## src/rtl/fetch_pkg.sv

```systemverilog
// Shared constants and types for the RV32I instruction fetch stage.
// Opcodes, the NOP encoding and the fetch FSM state type.
package fetch_pkg;
    localparam logic [6:0] OPC_JAL    = 7'b1101111;
    localparam logic [6:0] OPC_BRANCH = 7'b1100011;
    localparam logic [6:0] OPC_LOAD   = 7'b0000011;
    localparam logic [6:0] OPC_STORE  = 7'b0100011;
    localparam logic [6:0] OPC_OPIMM  = 7'b0010011;
    localparam logic [6:0] OPC_JALR   = 7'b1100111;
    localparam logic [6:0] OPC_LUI    = 7'b0110111;
    localparam logic [6:0] OPC_AUIPC  = 7'b0010111;

    localparam logic [31:0] NOP_INSTR = 32'h0000_0013;

    typedef enum logic [1:0] {REQ, WAIT, KILL} fetch_state_t;
endpackage

```

## src/rtl/fetch_stage_imm_gen.sv

```systemverilog
// Combinational RV32I immediate extraction, sign-extended to size bits.
// Shared with the decoder; unknown opcodes yield zero.
module imm_gen
    import fetch_pkg::*;
#(
    parameter int size = 32
) (
    input  logic [size-1:0] instr,
    output logic [size-1:0] imm
);
    logic [31:0] u_imm;

    assign u_imm = {instr[31:12], 12'b0};

    always_comb begin
        imm = '0;
        case (instr[6:0])
            OPC_LOAD, OPC_OPIMM, OPC_JALR:
                imm = {{(size-12){instr[31]}}, instr[31:20]};
            OPC_STORE:
                imm = {{(size-12){instr[31]}}, instr[31:25], instr[11:7]};
            OPC_BRANCH:
                imm = {{(size-12){instr[31]}}, instr[7], instr[30:25], instr[11:8], 1'b0};
            OPC_LUI, OPC_AUIPC:
                imm = {{(size-31){u_imm[31]}}, u_imm[30:0]};
            OPC_JAL:
                imm = {{(size-20){instr[31]}}, instr[19:12], instr[20], instr[30:21], 1'b0};
            default:
                imm = '0;
        endcase
    end
endmodule

```

## src/rtl/fetch_stage.sv

```systemverilog
// RV32I IF stage: PC, single-outstanding imem fetch, branch prediction, IF/ID register.
// Define FETCH_BHT_EN to predict conditional branches with a 2-bit counter BHT instead of BTFN.
module fetch_stage
    import fetch_pkg::*;
#(
    parameter int              size      = 32,
    parameter logic [size-1:0] RESET_PC  = '0,
    parameter int              BHT_DEPTH = 64
) (
    input  logic            clk,
    input  logic            reset,
    input  logic            buble,
    input  logic            flush,
    input  logic [size-1:0] redirect_pc_i,
    output logic            imem_req_o,
    output logic [size-1:0] imem_addr_o,
    input  logic            imem_gnt_i,
    input  logic            imem_rvalid_i,
    input  logic [size-1:0] imem_rdata_i,
    input  logic            bp_update_i,
    input  logic [size-1:0] bp_update_pc_i,
    input  logic            bp_taken_i,
    output logic            valid_o,
    output logic [size-1:0] instruction_o,
    output logic [size-1:0] immediate_o,
    output logic [size-1:0] pc_plus_o,
    output logic [size-1:0] pc_value_at_prediction_o,
    output logic            branch_prediction_o
);
    localparam logic [size-1:0] FOUR = size'(4);

    fetch_state_t    state_q, state_d;
    logic [size-1:0] pc_q;
    logic            skid_full, skid_pred;
    logic [size-1:0] skid_instr, skid_pc;
    logic            granted, resp, pred_now, sel_pred, bht_pred;
    logic [size-1:0] sel_instr, sel_pc, sel_imm, next_pc;

    assign imem_req_o  = (state_q == REQ) && !skid_full && !reset;
    assign imem_addr_o = pc_q;
    assign granted     = imem_req_o && imem_gnt_i;
    assign resp        = (state_q == WAIT) && imem_rvalid_i;

    // A response only arrives with the skid empty, so the mux doubles as the live-response path.
    assign sel_instr = skid_full ? skid_instr : imem_rdata_i;
    assign sel_pc    = skid_full ? skid_pc : pc_q;

    imm_gen #(.size(size)) u_imm_gen (
        .instr (sel_instr),
        .imm   (sel_imm)
    );

    always_comb begin
        pred_now = 1'b0;
        case (imem_rdata_i[6:0])
            OPC_JAL:    pred_now = 1'b1;
            OPC_BRANCH: pred_now = bht_pred;
            default:    pred_now = 1'b0;
        endcase
    end

    assign next_pc  = pred_now ? pc_q + sel_imm : pc_q + FOUR;
    assign sel_pred = skid_full ? skid_pred : pred_now;

`ifdef FETCH_BHT_EN
    localparam int IDX_W = $clog2(BHT_DEPTH);

    logic [1:0]       bht_q [BHT_DEPTH];
    logic [IDX_W-1:0] upd_idx;
    logic             unused_upd;

    assign upd_idx    = bp_update_pc_i[IDX_W+1:2];
    assign bht_pred   = bht_q[pc_q[IDX_W+1:2]][1];
    assign unused_upd = ^{bp_update_pc_i[size-1:IDX_W+2], bp_update_pc_i[1:0]};

    always_ff @(posedge clk) begin
        if (reset) begin
            for (int i = 0; i < BHT_DEPTH; i++) bht_q[i] <= 2'b01;
        end else if (bp_update_i) begin
            if (bp_taken_i && bht_q[upd_idx] != 2'b11)
                bht_q[upd_idx] <= bht_q[upd_idx] + 2'b01;
            else if (!bp_taken_i && bht_q[upd_idx] != 2'b00)
                bht_q[upd_idx] <= bht_q[upd_idx] - 2'b01;
        end
    end
`else
    logic unused_bp;

    assign unused_bp = ^{bp_update_i, bp_update_pc_i, bp_taken_i} ^ (BHT_DEPTH == 0);
    // Backward-taken / forward-not-taken: the sign of the branch offset.
    assign bht_pred  = sel_imm[size-1];
`endif

    always_comb begin
        state_d = state_q;
        case (state_q)
            REQ:     if (granted) state_d = flush ? KILL : WAIT;
            WAIT:    if (imem_rvalid_i) state_d = REQ;
                     else if (flush) state_d = KILL;
            KILL:    if (imem_rvalid_i) state_d = REQ;
            default: state_d = REQ;
        endcase
    end

    always_ff @(posedge clk) begin
        if (reset) begin
            state_q <= REQ;
            pc_q    <= RESET_PC;
        end else begin
            state_q <= state_d;
            if (flush)     pc_q <= redirect_pc_i;
            else if (resp) pc_q <= next_pc;
        end
    end

    always_ff @(posedge clk) begin
        if (reset || flush) begin
            valid_o                  <= 1'b0;
            instruction_o            <= size'(NOP_INSTR);
            immediate_o              <= '0;
            pc_plus_o                <= '0;
            pc_value_at_prediction_o <= '0;
            branch_prediction_o      <= 1'b0;
            skid_full                <= 1'b0;
            skid_instr               <= '0;
            skid_pc                  <= '0;
            skid_pred                <= 1'b0;
        end else if (buble) begin
            if (resp) begin
                skid_full  <= 1'b1;
                skid_instr <= imem_rdata_i;
                skid_pc    <= pc_q;
                skid_pred  <= pred_now;
            end
        end else begin
            skid_full <= 1'b0;
            if (skid_full || resp) begin
                valid_o                  <= 1'b1;
                instruction_o            <= sel_instr;
                immediate_o              <= sel_imm;
                pc_plus_o                <= sel_pc + FOUR;
                pc_value_at_prediction_o <= sel_pc;
                branch_prediction_o      <= sel_pred;
            end else begin
                valid_o                  <= 1'b0;
                instruction_o            <= size'(NOP_INSTR);
                immediate_o              <= '0;
                pc_plus_o                <= '0;
                pc_value_at_prediction_o <= '0;
                branch_prediction_o      <= 1'b0;
            end
        end
    end
endmodule

```

## config.mk

```make
export PLATFORM = asap7
export DESIGN_NAME = fetch_stage
export DESIGN_NICKNAME = d
export VERILOG_FILES = /design/src/rtl/fetch_pkg.sv /design/src/rtl/fetch_stage_imm_gen.sv /design/src/rtl/fetch_stage.sv
export SDC_FILE = /design/constraint.sdc
export NUM_CORES = 1
export LEC_CHECK = 0
export BUFFER_PORTS_ARGS = -buffer_cell BUFx2_ASAP7_75t_R
export CAP_MARGIN = 30
export CORE_UTILIZATION = 52
export CORNER = TC
export CTS_CLUSTER_DIAMETER = 5
export DETAILED_ROUTE_END_ITERATION = 8
export HOLD_SLACK_MARGIN = 2.0
export PLACE_DENSITY_LB_ADDON = 0.1
export SETUP_SLACK_MARGIN = 10.0
export SLEW_MARGIN = 0
export SYNTH_ARGS = -nofsm -noshare
export SYNTH_HDL_FRONTEND = slang
export SYNTH_HIERARCHICAL = 1
export SYNTH_MINIMUM_KEEP_SIZE = 0
export SYNTH_SLANG_ARGS = --single-unit
```

## constraint.sdc

```tcl
# times in ps, capacitances in fF
create_clock -name clk -period 610 [get_ports clk]
set_input_delay 122 -clock clk [delete_from_list [all_inputs] [get_ports clk]]
set_output_delay 122 -clock clk [all_outputs]
set_load 0.5 [all_outputs]
```

# After elaboration in Yosys (flattened, before gate mapping)
# Cells that the tools add are included.
# totals
mem_count,0
latch_bits,0
mem_bits_ro,0
input_bits,104
register_bits,230
ramBits,0
# classes
multipliers,0
bitwise,1
eq_ne,15
n_reduce_logical,15
n_div,0
muxes,20
n_addsub,3
order_cmp,0
shift,0
# ops
operator,n
2-to-1 mux 32 bit,9
case mux 32 bit (5 select lines),1
"adder 32 x 3 -> 32 bit, second input constant",2
"== test 7 bit, second input constant",5
adder 32 bit,1
"== test 7 x 5 -> 1 bit, second input constant",2
"== test 7 x 6 -> 1 bit, second input constant",2
2-to-1 mux 2 bit,5
"== test 7 x 2 -> 1 bit, second input constant",1
case mux 2 bit (3 select lines),1
logical AND 1 bit,4
"!= test 2 bit, second input constant",2
OR reduction 2 bit,2
2-to-1 mux 1 bit,3
"!= test 3 bit, second input constant",1
AND reduction 3 bit,1
OR reduction 3 bit,1
"== test 2 x 1 -> 1 bit, second input constant",1
"== test 2 bit, second input constant",1
logical NOT 1 bit,2
logical NOT 2 bit,1
logical OR 1 bit,2
case mux 1 bit (2 select lines),1
AND reduction 2 bit,1
other kinds (2),2

# Longest topological paths before layout
# Gate-level depths: netlist of the first run.
# depth
ltp_word,8
depth_mapped,22
mapped_depth_nobuf,18

# Cells and area by module
# Netlist of the first run, hierarchy kept.
# by_module_without_submodules
mod,seq_area_each_um2,instances,area_per_inst_um2,cells_each
fetch_stage,66.485,1,195.343,1569
imm_gen,0.000,1,6.124,58

# Worst setup path before layout of the first run
# OpenSTA, ideal clock, no wires.
# synth_timing
kind,reg-to-reg
from,register skid_full
to,register pc_q[24] (netlist: imem_addr_o[24])
synth_period_minus_slack_ps,708.6
stages_incl_launch_ff,23
path_slack_ps,-98.6
path_buffers,4
t_required_ps,590.3
arrival_time_ps,689.0
path_cell_list,DFFHQNx1 > INVx2 > BUFx3 > BUFx2 > BUFx2 > BUFx2 > NAND2x1 > OA21x2 > NOR2x1 > AND4x1 > OR2x2 > AO32x1 > AND2x2 > FAx1 > INVx1 > OA211x2 > OA31x2 > OA211x2 > OA211x2 > NOR2x1 > AND4x1 > OR4x1 > AO21x1
# synth_via
elab_chain_cells,8
# synth_lines
item,line,rtl
from (decl),fetch_stage.sv:34,"logic skid_full, skid_pred;"
from (signal assigned),fetch_stage.sv:124,skid_full <= 1'b0;
from (signal assigned),fetch_stage.sv:130,skid_full <= 1'b1;
from (signal assigned),fetch_stage.sv:136,skid_full <= 1'b0;
2-to-1 mux 32 bit *,fetch_stage.sv:45,assign sel_instr = skid_full ? skid_instr : imem_rdata_i;
named net sel_instr[6],fetch_stage.sv:37,"logic [size-1:0] sel_instr, sel_pc, sel_imm, next_pc;"
== test 7 x 2 -> 1 bit (tied with other cells),fetch_stage_imm_gen.sv:17,case (instr[6:0])
OR reduction 3 bit / OR reduction 2 bit (equally long branches),fetch_stage_imm_gen.sv:17,
case mux 32 bit (5 select lines) *,fetch_stage_imm_gen.sv:17,
named net sel_imm[0],fetch_stage.sv:37,
adder 32 bit *,fetch_stage.sv:62,assign next_pc = pred_now ? pc_q + sel_imm : pc_q + FOUR;
2-to-1 mux 32 bit *,fetch_stage.sv:62,
2-to-1 mux 32 bit *,fetch_stage.sv:112,else if (resp) pc_q <= next_pc;
2-to-1 mux 32 bit *,fetch_stage.sv:111,if (flush) pc_q <= redirect_pc_i;
to (signal assigned),fetch_stage.sv:111,
to (signal assigned),fetch_stage.sv:112,
to (decl),fetch_stage.sv:33,logic [size-1:0] pc_q;
# Mark *: on every way through the listed nets, which the timed path passes. The rest lies on a longest branch. The select of a mux whose other input is x is not followed.
# A chain may end at the register's enable or synchronous reset.

# Final worst setup path of the first run
# layout_timing
from,register skid_full
to,register pc_q[29] (netlist: imem_addr_o[29])
# The elaborated chain is that of the path after synthesis.

==> results of run 1 <==
==> stage by stage <==
step                      setup TNS [ps]  cell area [um^2]  cells  total power [uW]  utilization
final                                  0               232   2032              1050        0.608
after floorplan                     -225               203   1627               571            -
after CTS                              0               232   2025              1060        0.606
after global placement             -12.4               221   1963               603        0.580
after global routing                   0               232   2032              1080        0.608
after detailed placement           -27.5               221   1963               603        0.580
==> path summary, 6_finish.rpt <==
path | slack [ps] | endpoint | cells past startpoint | from
setup / recovery | 17 | imem_addr_o[29] | 17 | skid_full
hold / removal | 48 | imem_addr_o[1] | 3 | redirect_pc_i[1]
setup reg to reg | 17 | imem_addr_o[29] | 17 | skid_full
hold reg to reg | 52 | pc_value_at_prediction_o[19] | 1 | pc_value_at_prediction_o[19]
==> cell usage in the layout, fill, tap and decap left out, drive strengths merged, types with 12 or more instances in the layout <==
| cell | synthesis | final |
|---|---|---|
| BUF | 121 | 370 |
| DFFHQN | 228 | 228 |
| INV | 204 | 213 |
| NAND2 | 132 | 132 |
| AO21 | 115 | 115 |
| AO32 | 110 | 110 |
| AND2 | 104 | 104 |
| OA211 | 99 | 99 |
| OA21 | 68 | 68 |
| XNOR2 | 67 | 67 |
| OR3 | 60 | 60 |
| AND3 | 44 | 44 |
| NOR2 | 34 | 34 |
| OAI22 | 31 | 31 |
| OR2 | 30 | 30 |
| AO22 | 25 | 25 |
| AND4 | 24 | 24 |
| OR4 | 23 | 23 |
| XOR2 | 22 | 22 |
| OAI21 | 14 | 14 |
| AO221 | 12 | 12 |
==> flip-flops by register name, summed over array words and instances, names as in the netlist <==
| register | count |
|---|---|
| instruction_o | 32 |
| skid_instr | 32 |
| skid_pc | 32 |
| skid_full | 1 |
| state_q | 2 |
| imem_addr_o | 32 |
| pc_plus_o | 32 |
| valid_o | 1 |
| branch_prediction_o | 1 |
| immediate_o | 32 |
| skid_pred | 1 |
| pc_value_at_prediction_o | 30 |
==> area by class of cell <==
| type | instances | area, um^2 | area share |
|---|---|---|---|
| clock buffers | 51 | 8.56 | 0.0368 |
| clock inverters | 10 | 1.34 | 0.00577 |
| inverters | 204 | 8.98 | 0.0386 |
| multi-input cells | 1075 | 118 | 0.506 |
| flip-flops and latches | 228 | 66.5 | 0.286 |
| well taps | 144 | 4.20 | 0.0181 |
| repair buffers | 319 | 25.2 | 0.108 |
| repair inverters | 1 | 0.0583 | 0.000251 |
==> kinds of logic after synthesis <==
logic type,share of synthesized area
flip-flops,0.330
buffers and inverters,0.0887
AND/OR/NAND/NOR,0.215
adder cells (fa/ha/maj),0.00297
AO/OA/AOI/OAI,0.292
XOR/XNOR,0.0708
==> layer usage <==
| metal | vias to the layer above | wire length [um] |
|---|---|---|
| M7 | - | 0 |
| M6 | 0 | 0 |
| M5 | 0 | 149 |
| M4 | 174 | 635 |
| M3 | 1038 | 2370 |
| M2 | 8856 | 2090 |
| M1 | 6235 | - |
==> worst max-delay path, cell delays in order, from the launching register on <==
cell and delay (ps):
DFFHQNx1 67, BUFx3 29, INVx2 12, OA21x2 33, AND3x2 36, AND5x1 43, BUFx3 24, OA31x2 35
AO21x2 25, XNOR2x2 37, AND2x2 22, AND3x1 16, OR3x1 36, AO221x1 32, AO21x2 33, AND3x1 20
OR5x1 50, AOI221x1 18
==> synth_stat cells, types with 3 or more instances <==
| library cell | n |
|---|---|
| NOR3x1 | 6 |
| AO21x2 | 19 |
| OR3x1 | 60 |
| XNOR2x2 | 67 |
| AND3x1 | 44 |
| OAI22x1 | 31 |
| AO221x1 | 12 |
| OR2x2 | 30 |
| OAI21x1 | 14 |
| DFFHQNx1 | 228 |
| OA31x2 | 6 |
| INVx1 | 203 |
| NOR2x1 | 34 |
| BUFx2 | 118 |
| OR4x1 | 23 |
| XOR2x2 | 22 |
| OA21x2 | 68 |
| AND4x1 | 23 |
| OR5x1 | 5 |
| AND2x2 | 104 |
| AND5x1 | 5 |
| MAJx2 | 3 |
| AO21x1 | 96 |
| AOI21x1 | 11 |
| NAND3x1 | 5 |
| NAND2x1 | 132 |
| OA211x2 | 99 |
| AO32x1 | 110 |
| AO22x1 | 25 |
| AO31x2 | 6 |
==> power by group through the flow <==
stage | combinational (uW) | sequential [uW] | clock (uW)
finish | 130 | 461 | 464
global route | 135 | 461 | 483
CTS | 129 | 461 | 467
detailed placement | 129 | 475 | 0
global placement | 128 | 475 | 0
floorplan | 102 | 469 | 0
==> repair_timing <==
item	CTS	global route
setup endpoints to repair	6	12
pin swaps	0	2
setup buffers	1	5
resized for setup	1	3
cloned	0	2
==> impl_metrics.yaml, run 1 <==
layout:
  nFillCells: 2173
  area_delta_synth_final_pct: 15.4
  fin_nets: 1970
  layout-drive-gt1-share: 0.438
  diodes: 0
placed_design:
  io_buffers: 232
  place_congestion: 0.598
  detailed_place_hpwl_um: 3990
  dp_slack_ps: -6.73
run_status:
  status: "completed"
synth:
  ys_types: 43
  async_flop_share: 0
  syn_nets: 1732
  synth_area_um2: 201
  synth_seq_area_share: 0.330
  synth_top_area_share: 0.330
  synthCells: 1627
  yosysTopAreaCell: "DFFHQNx1"
  yosysWarningCount: 33
  synth_area_leaders: "DFFHQNx1 (33%), AO32x1 (6.4%), NAND2x1 (5.7%), OA211x2 (5.7%), XNOR2x2 (5.3%)"
  synth-seq-cells: 228
  synth_ff_type: "DFFHQNx1"
  synth.avg_cell_area_um2: 0.124
sta:
  slew_violations: 0
  rsz0062_at_grt: "true"
  period_minus_slack_ps: 593
  clock-skew-final_ps: 7.55
  tightest_slew_ps: 246
  finalSetupViolCount: 0
  slew_headroom: 0.233
  fin_ws_ps: 16.9
  clock.fmax_ghz: 1.69
  holdWs_ps: 48.2
  hold_violations: 0
  finalCritPeriodShare: 0.972
global_routing:
  overflow: 0
  track_usage: 0.129
  grt_pass1_wl_um: 7830
  grt_util_m3: 0.238
  grt_max_degree: 165
  grt_pass1_vias: 14300
  use_m4: 0.0479
  top_usage_layer: "M2"
  gr-usage-m2: 0.321
detailed_routing:
  drt_iter0_drc: 390
  wl_per_cell_um: 2.58
  routed_wl_um: 5250
  ant_nets: 0
  firstDrtPassIters: 5
  num_vias: 16300
  drc: 0
  vias_per_cell: 8.02
worst_setup_path:
  arrival_ps: 669
  crit_type: "reg -> reg"
  crit_path_max_fanout: 5
  end_kind: "flip-flop"
  critPathLaunchType: "flip-flop"
  crit_required_ps: 686
floorplan:
  initial_utilization: 0.527
  core_um2: 382
  die_width_um: 21.7
  die-area_um2: 470
  pin_count: 267
  row_count: 72
  die_h_um: 21.7
power:
  swShare: 0.249
  leakage_uw: 0.235
  p_sw_uw: 262
  comb_power_share: 0.123
  pwr-share-clk: 0.440
  ir_worst_vdd_mv: 1.56
  power.internal_uw: 792
  pwr-share-seq: 0.438
  power_density_mw_per_mm2: 4540
clock_network:
  cts_buffers: 36
  cts_root_buf: "BUFx4"
  cts_htree_levels: 2
  ctsHoldBuffers: 0
  tritoncts: "built"
  clk_pin_slew_worst_paths_ps: 14
  numClockSinks: 228
  cts_buffer_depth: 3
  clk_latency_ps: 98
worst_hold_path:
  min_path_type: "in -> reg"
run:
  drv_cap: 0
(Power assumes the default switching activity.)
==> inputs of run 2 (changes only) <==
Settings changed: CAP_MARGIN 30 to 10, CORE_UTILIZATION 52 to 53, CTS_BUF_LIST set to BUFx8_ASAP7_75t_R.
==> impl_metrics.yaml, run 2 (synthesized netlist as in run 1, its figures left out) <==
worst_setup_path:
  r2r_slack_ps: 19
  cpMostUsedCell: "OA211x2"
  r2r_end: "imem_addr_o[22]"
  worst-path-buf-inv: 3
  end_kind: "flip-flop"
  critPathTopFamily: "compound AO/OA/AOI/OAI gates"
  r2r_cells: 16
  crit_required_ps: 683
  cp_slowest_stage_delay_ps: 76
  crit_path_max_fanout: 50
  crit_end: "imem_addr_o[22]"
  r2r_start: "skid_full"
  crit_path_cell_trace: "INVx2, BUFx10, NAND2x1, OA21x2, AO32x1, AND2x2, FAx1, INVx1, OA211x2, OA31x2, OA21x2, OA211x2, NOR2x2, XNOR2x2, AO32x1, OA211x2"
  crit_slowest_cell: "DFFHQNx2"
  cp_num_cells: 16
  critPathLaunchType: "flip-flop"
  arrival_ps: 664
  crit_type: "reg -> reg"
  setup.worst_path.start: "skid_full"
worst_hold_path:
  min_path_type: "reg -> reg"
sta:
  rsz0062_at_grt: "false"
  hold_violations: 0
  tns_ps: 0
  tightest_slew_ps: 286
  clock.fmax_ghz: 1.69
  period_minus_slack_ps: 591
  clock-skew-final_ps: 6.17
  slew_headroom: 0.106
  slew_violations: 0
  finalCritPeriodShare: 0.969
  finalSetupViolCount: 0
clock_network:
  cts_root_buf: "BUFx8"
  cts_htree_levels: 2
  tritoncts: "built"
  numClockSinks: 228
  ctsHoldBuffers: 0
  cts_buffer_depth: 3
  clk_pin_slew_worst_paths_ps: 15
  cts_buffers: 35
  clk_latency_ps: 82
global_routing:
  grt_max_degree: 118
  grt_pass1_wl_um: 7770
  top_usage_layer: "M2"
  grt_pass1_vias: 14300
  overflow: 0
  track_usage: 0.131
  gr-usage-m2: 0.328
  grt_util_m3: 0.244
  use_m4: 0.0436
placed_design:
  io_buffers: 232
  place_congestion: 0.613
  detailed_place_hpwl_um: 3930
power:
  pwr-share-seq: 0.452
  pwr-share-clk: 0.419
  power.internal_uw: 755
  swShare: 0.260
  comb_power_share: 0.129
  ir_worst_vdd_mv: 1.30
  power_density_mw_per_mm2: 4410
  leakage_uw: 0.234
  p_sw_uw: 266
detailed_routing:
  num_vias: 16500
  firstDrtPassIters: 4
  wl_per_cell_um: 2.56
  vias_per_cell: 8.10
  drt_iter0_drc: 391
  routed_wl_um: 5210
  wl_m3_um: 2330
  ant_nets: 0
  wl_m2_um: 2040
  drc: 0
  dr_wl_m4_um: 691
layout:
  layout-drive-gt1-share: 0.437
  final_cell_mix: "BUFx2 (232), DFFHQNx1 (227), INVx1 (205)"
  area_delta_synth_final_pct: 15.0
  utilization: 0.622
  diodes: 0
  final_common_cell: "BUFx2"
  fin_nets: 1971
floorplan:
  row_count: 71
  pin_count: 267
  die_width_um: 21.5
  initial_utilization: 0.541
  die-area_um2: 462
  core_um2: 373
  die_h_um: 21.5
run_status:
  status: "completed"
run:
  drv_cap: 0
run 2: cell count changes in the layout (fill, tap and decap cells not counted), sizes merged:
cell	previous run	this run
BUF	370	362
CKINVDC	2	1
INV	213	225
run 2: metal layers:
layer | share of wire | vias up
M5 | 0.030 | 0
M1 | - | 6239
M4 | 0.13 | 165
M3 | 0.45 | 1173
M2 | 0.39 | 8892
M7 | 0 | -
M6 | 0 | 0
run 2: stage by stage:
step	total power, uW	area (um^2)	instances	hold slack (ps)	worst slack, ps
finish	1020	232	2033	52.7	18.8
global route	1050	232	2033	53.7	10.4
CTS	1020	231	2026	52.9	21.4
detailed placement	605	222	1964	52.8	-8.03
global placement	604	222	1964	52.3	-6.73
floorplan	571	203	1627	50.7	-25.7
run 2: how the worst min path moves through the flow:
stage                                             from                           end  slack [ps]  cells past startpoint
after detailed placement  pc_value_at_prediction_o[19]  pc_value_at_prediction_o[19]          53                      1
after floorplan                          pc_plus_o[29]                 pc_plus_o[29]          51                      1
after global routing                     pc_plus_o[29]                 pc_plus_o[29]          54                      1
after global placement                   pc_plus_o[29]                 pc_plus_o[29]          52                      1
after CTS                 pc_value_at_prediction_o[19]  pc_value_at_prediction_o[19]          53                      1
final                     pc_value_at_prediction_o[28]  pc_value_at_prediction_o[28]          53                      1
run 2: power by group through the flow:
stage               Clock, uW  Sequential, uW  Combinational (uW)
global placement            0             475                 129
CTS                       430             461                 130
global route              447             461                 137
detailed placement          0             475                 130
finish                    428             461                 132
floorplan                   0             469                 102
run 2: area by class of cell:
class                           instances  area, um^2
Fill cell                            2109         141
Multi-Input combinational cell       1075         118
Sequential cell                       228        66.5
Timing Repair Buffer                  321        25.5
Inverter                              204        8.98
Clock buffer                           41        7.17
Tap cell                              142        4.14
Clock inverter                         21        1.81
Timing Repair inverter                  1      0.0583
run 2: worst register-to-register path, stage by stage, from the launching register on:
cell	delay, ps
DFFHQNx2	76
INVx2	31
BUFx10	38
NAND2x1	41
OA21x2	27
AO32x1	42
AND2x2	27
FAx1	26
INVx1	19
OA211x2	41
OA31x2	30
OA21x2	32
OA211x2	38
NOR2x2	15
XNOR2x2	36
AO32x1	30
OA211x2	32
run 2: timing repair:
action	CTS	global route
gates resized for setup	0	6
endpoints found under the setup margin	0	10
setup buffers	0	5
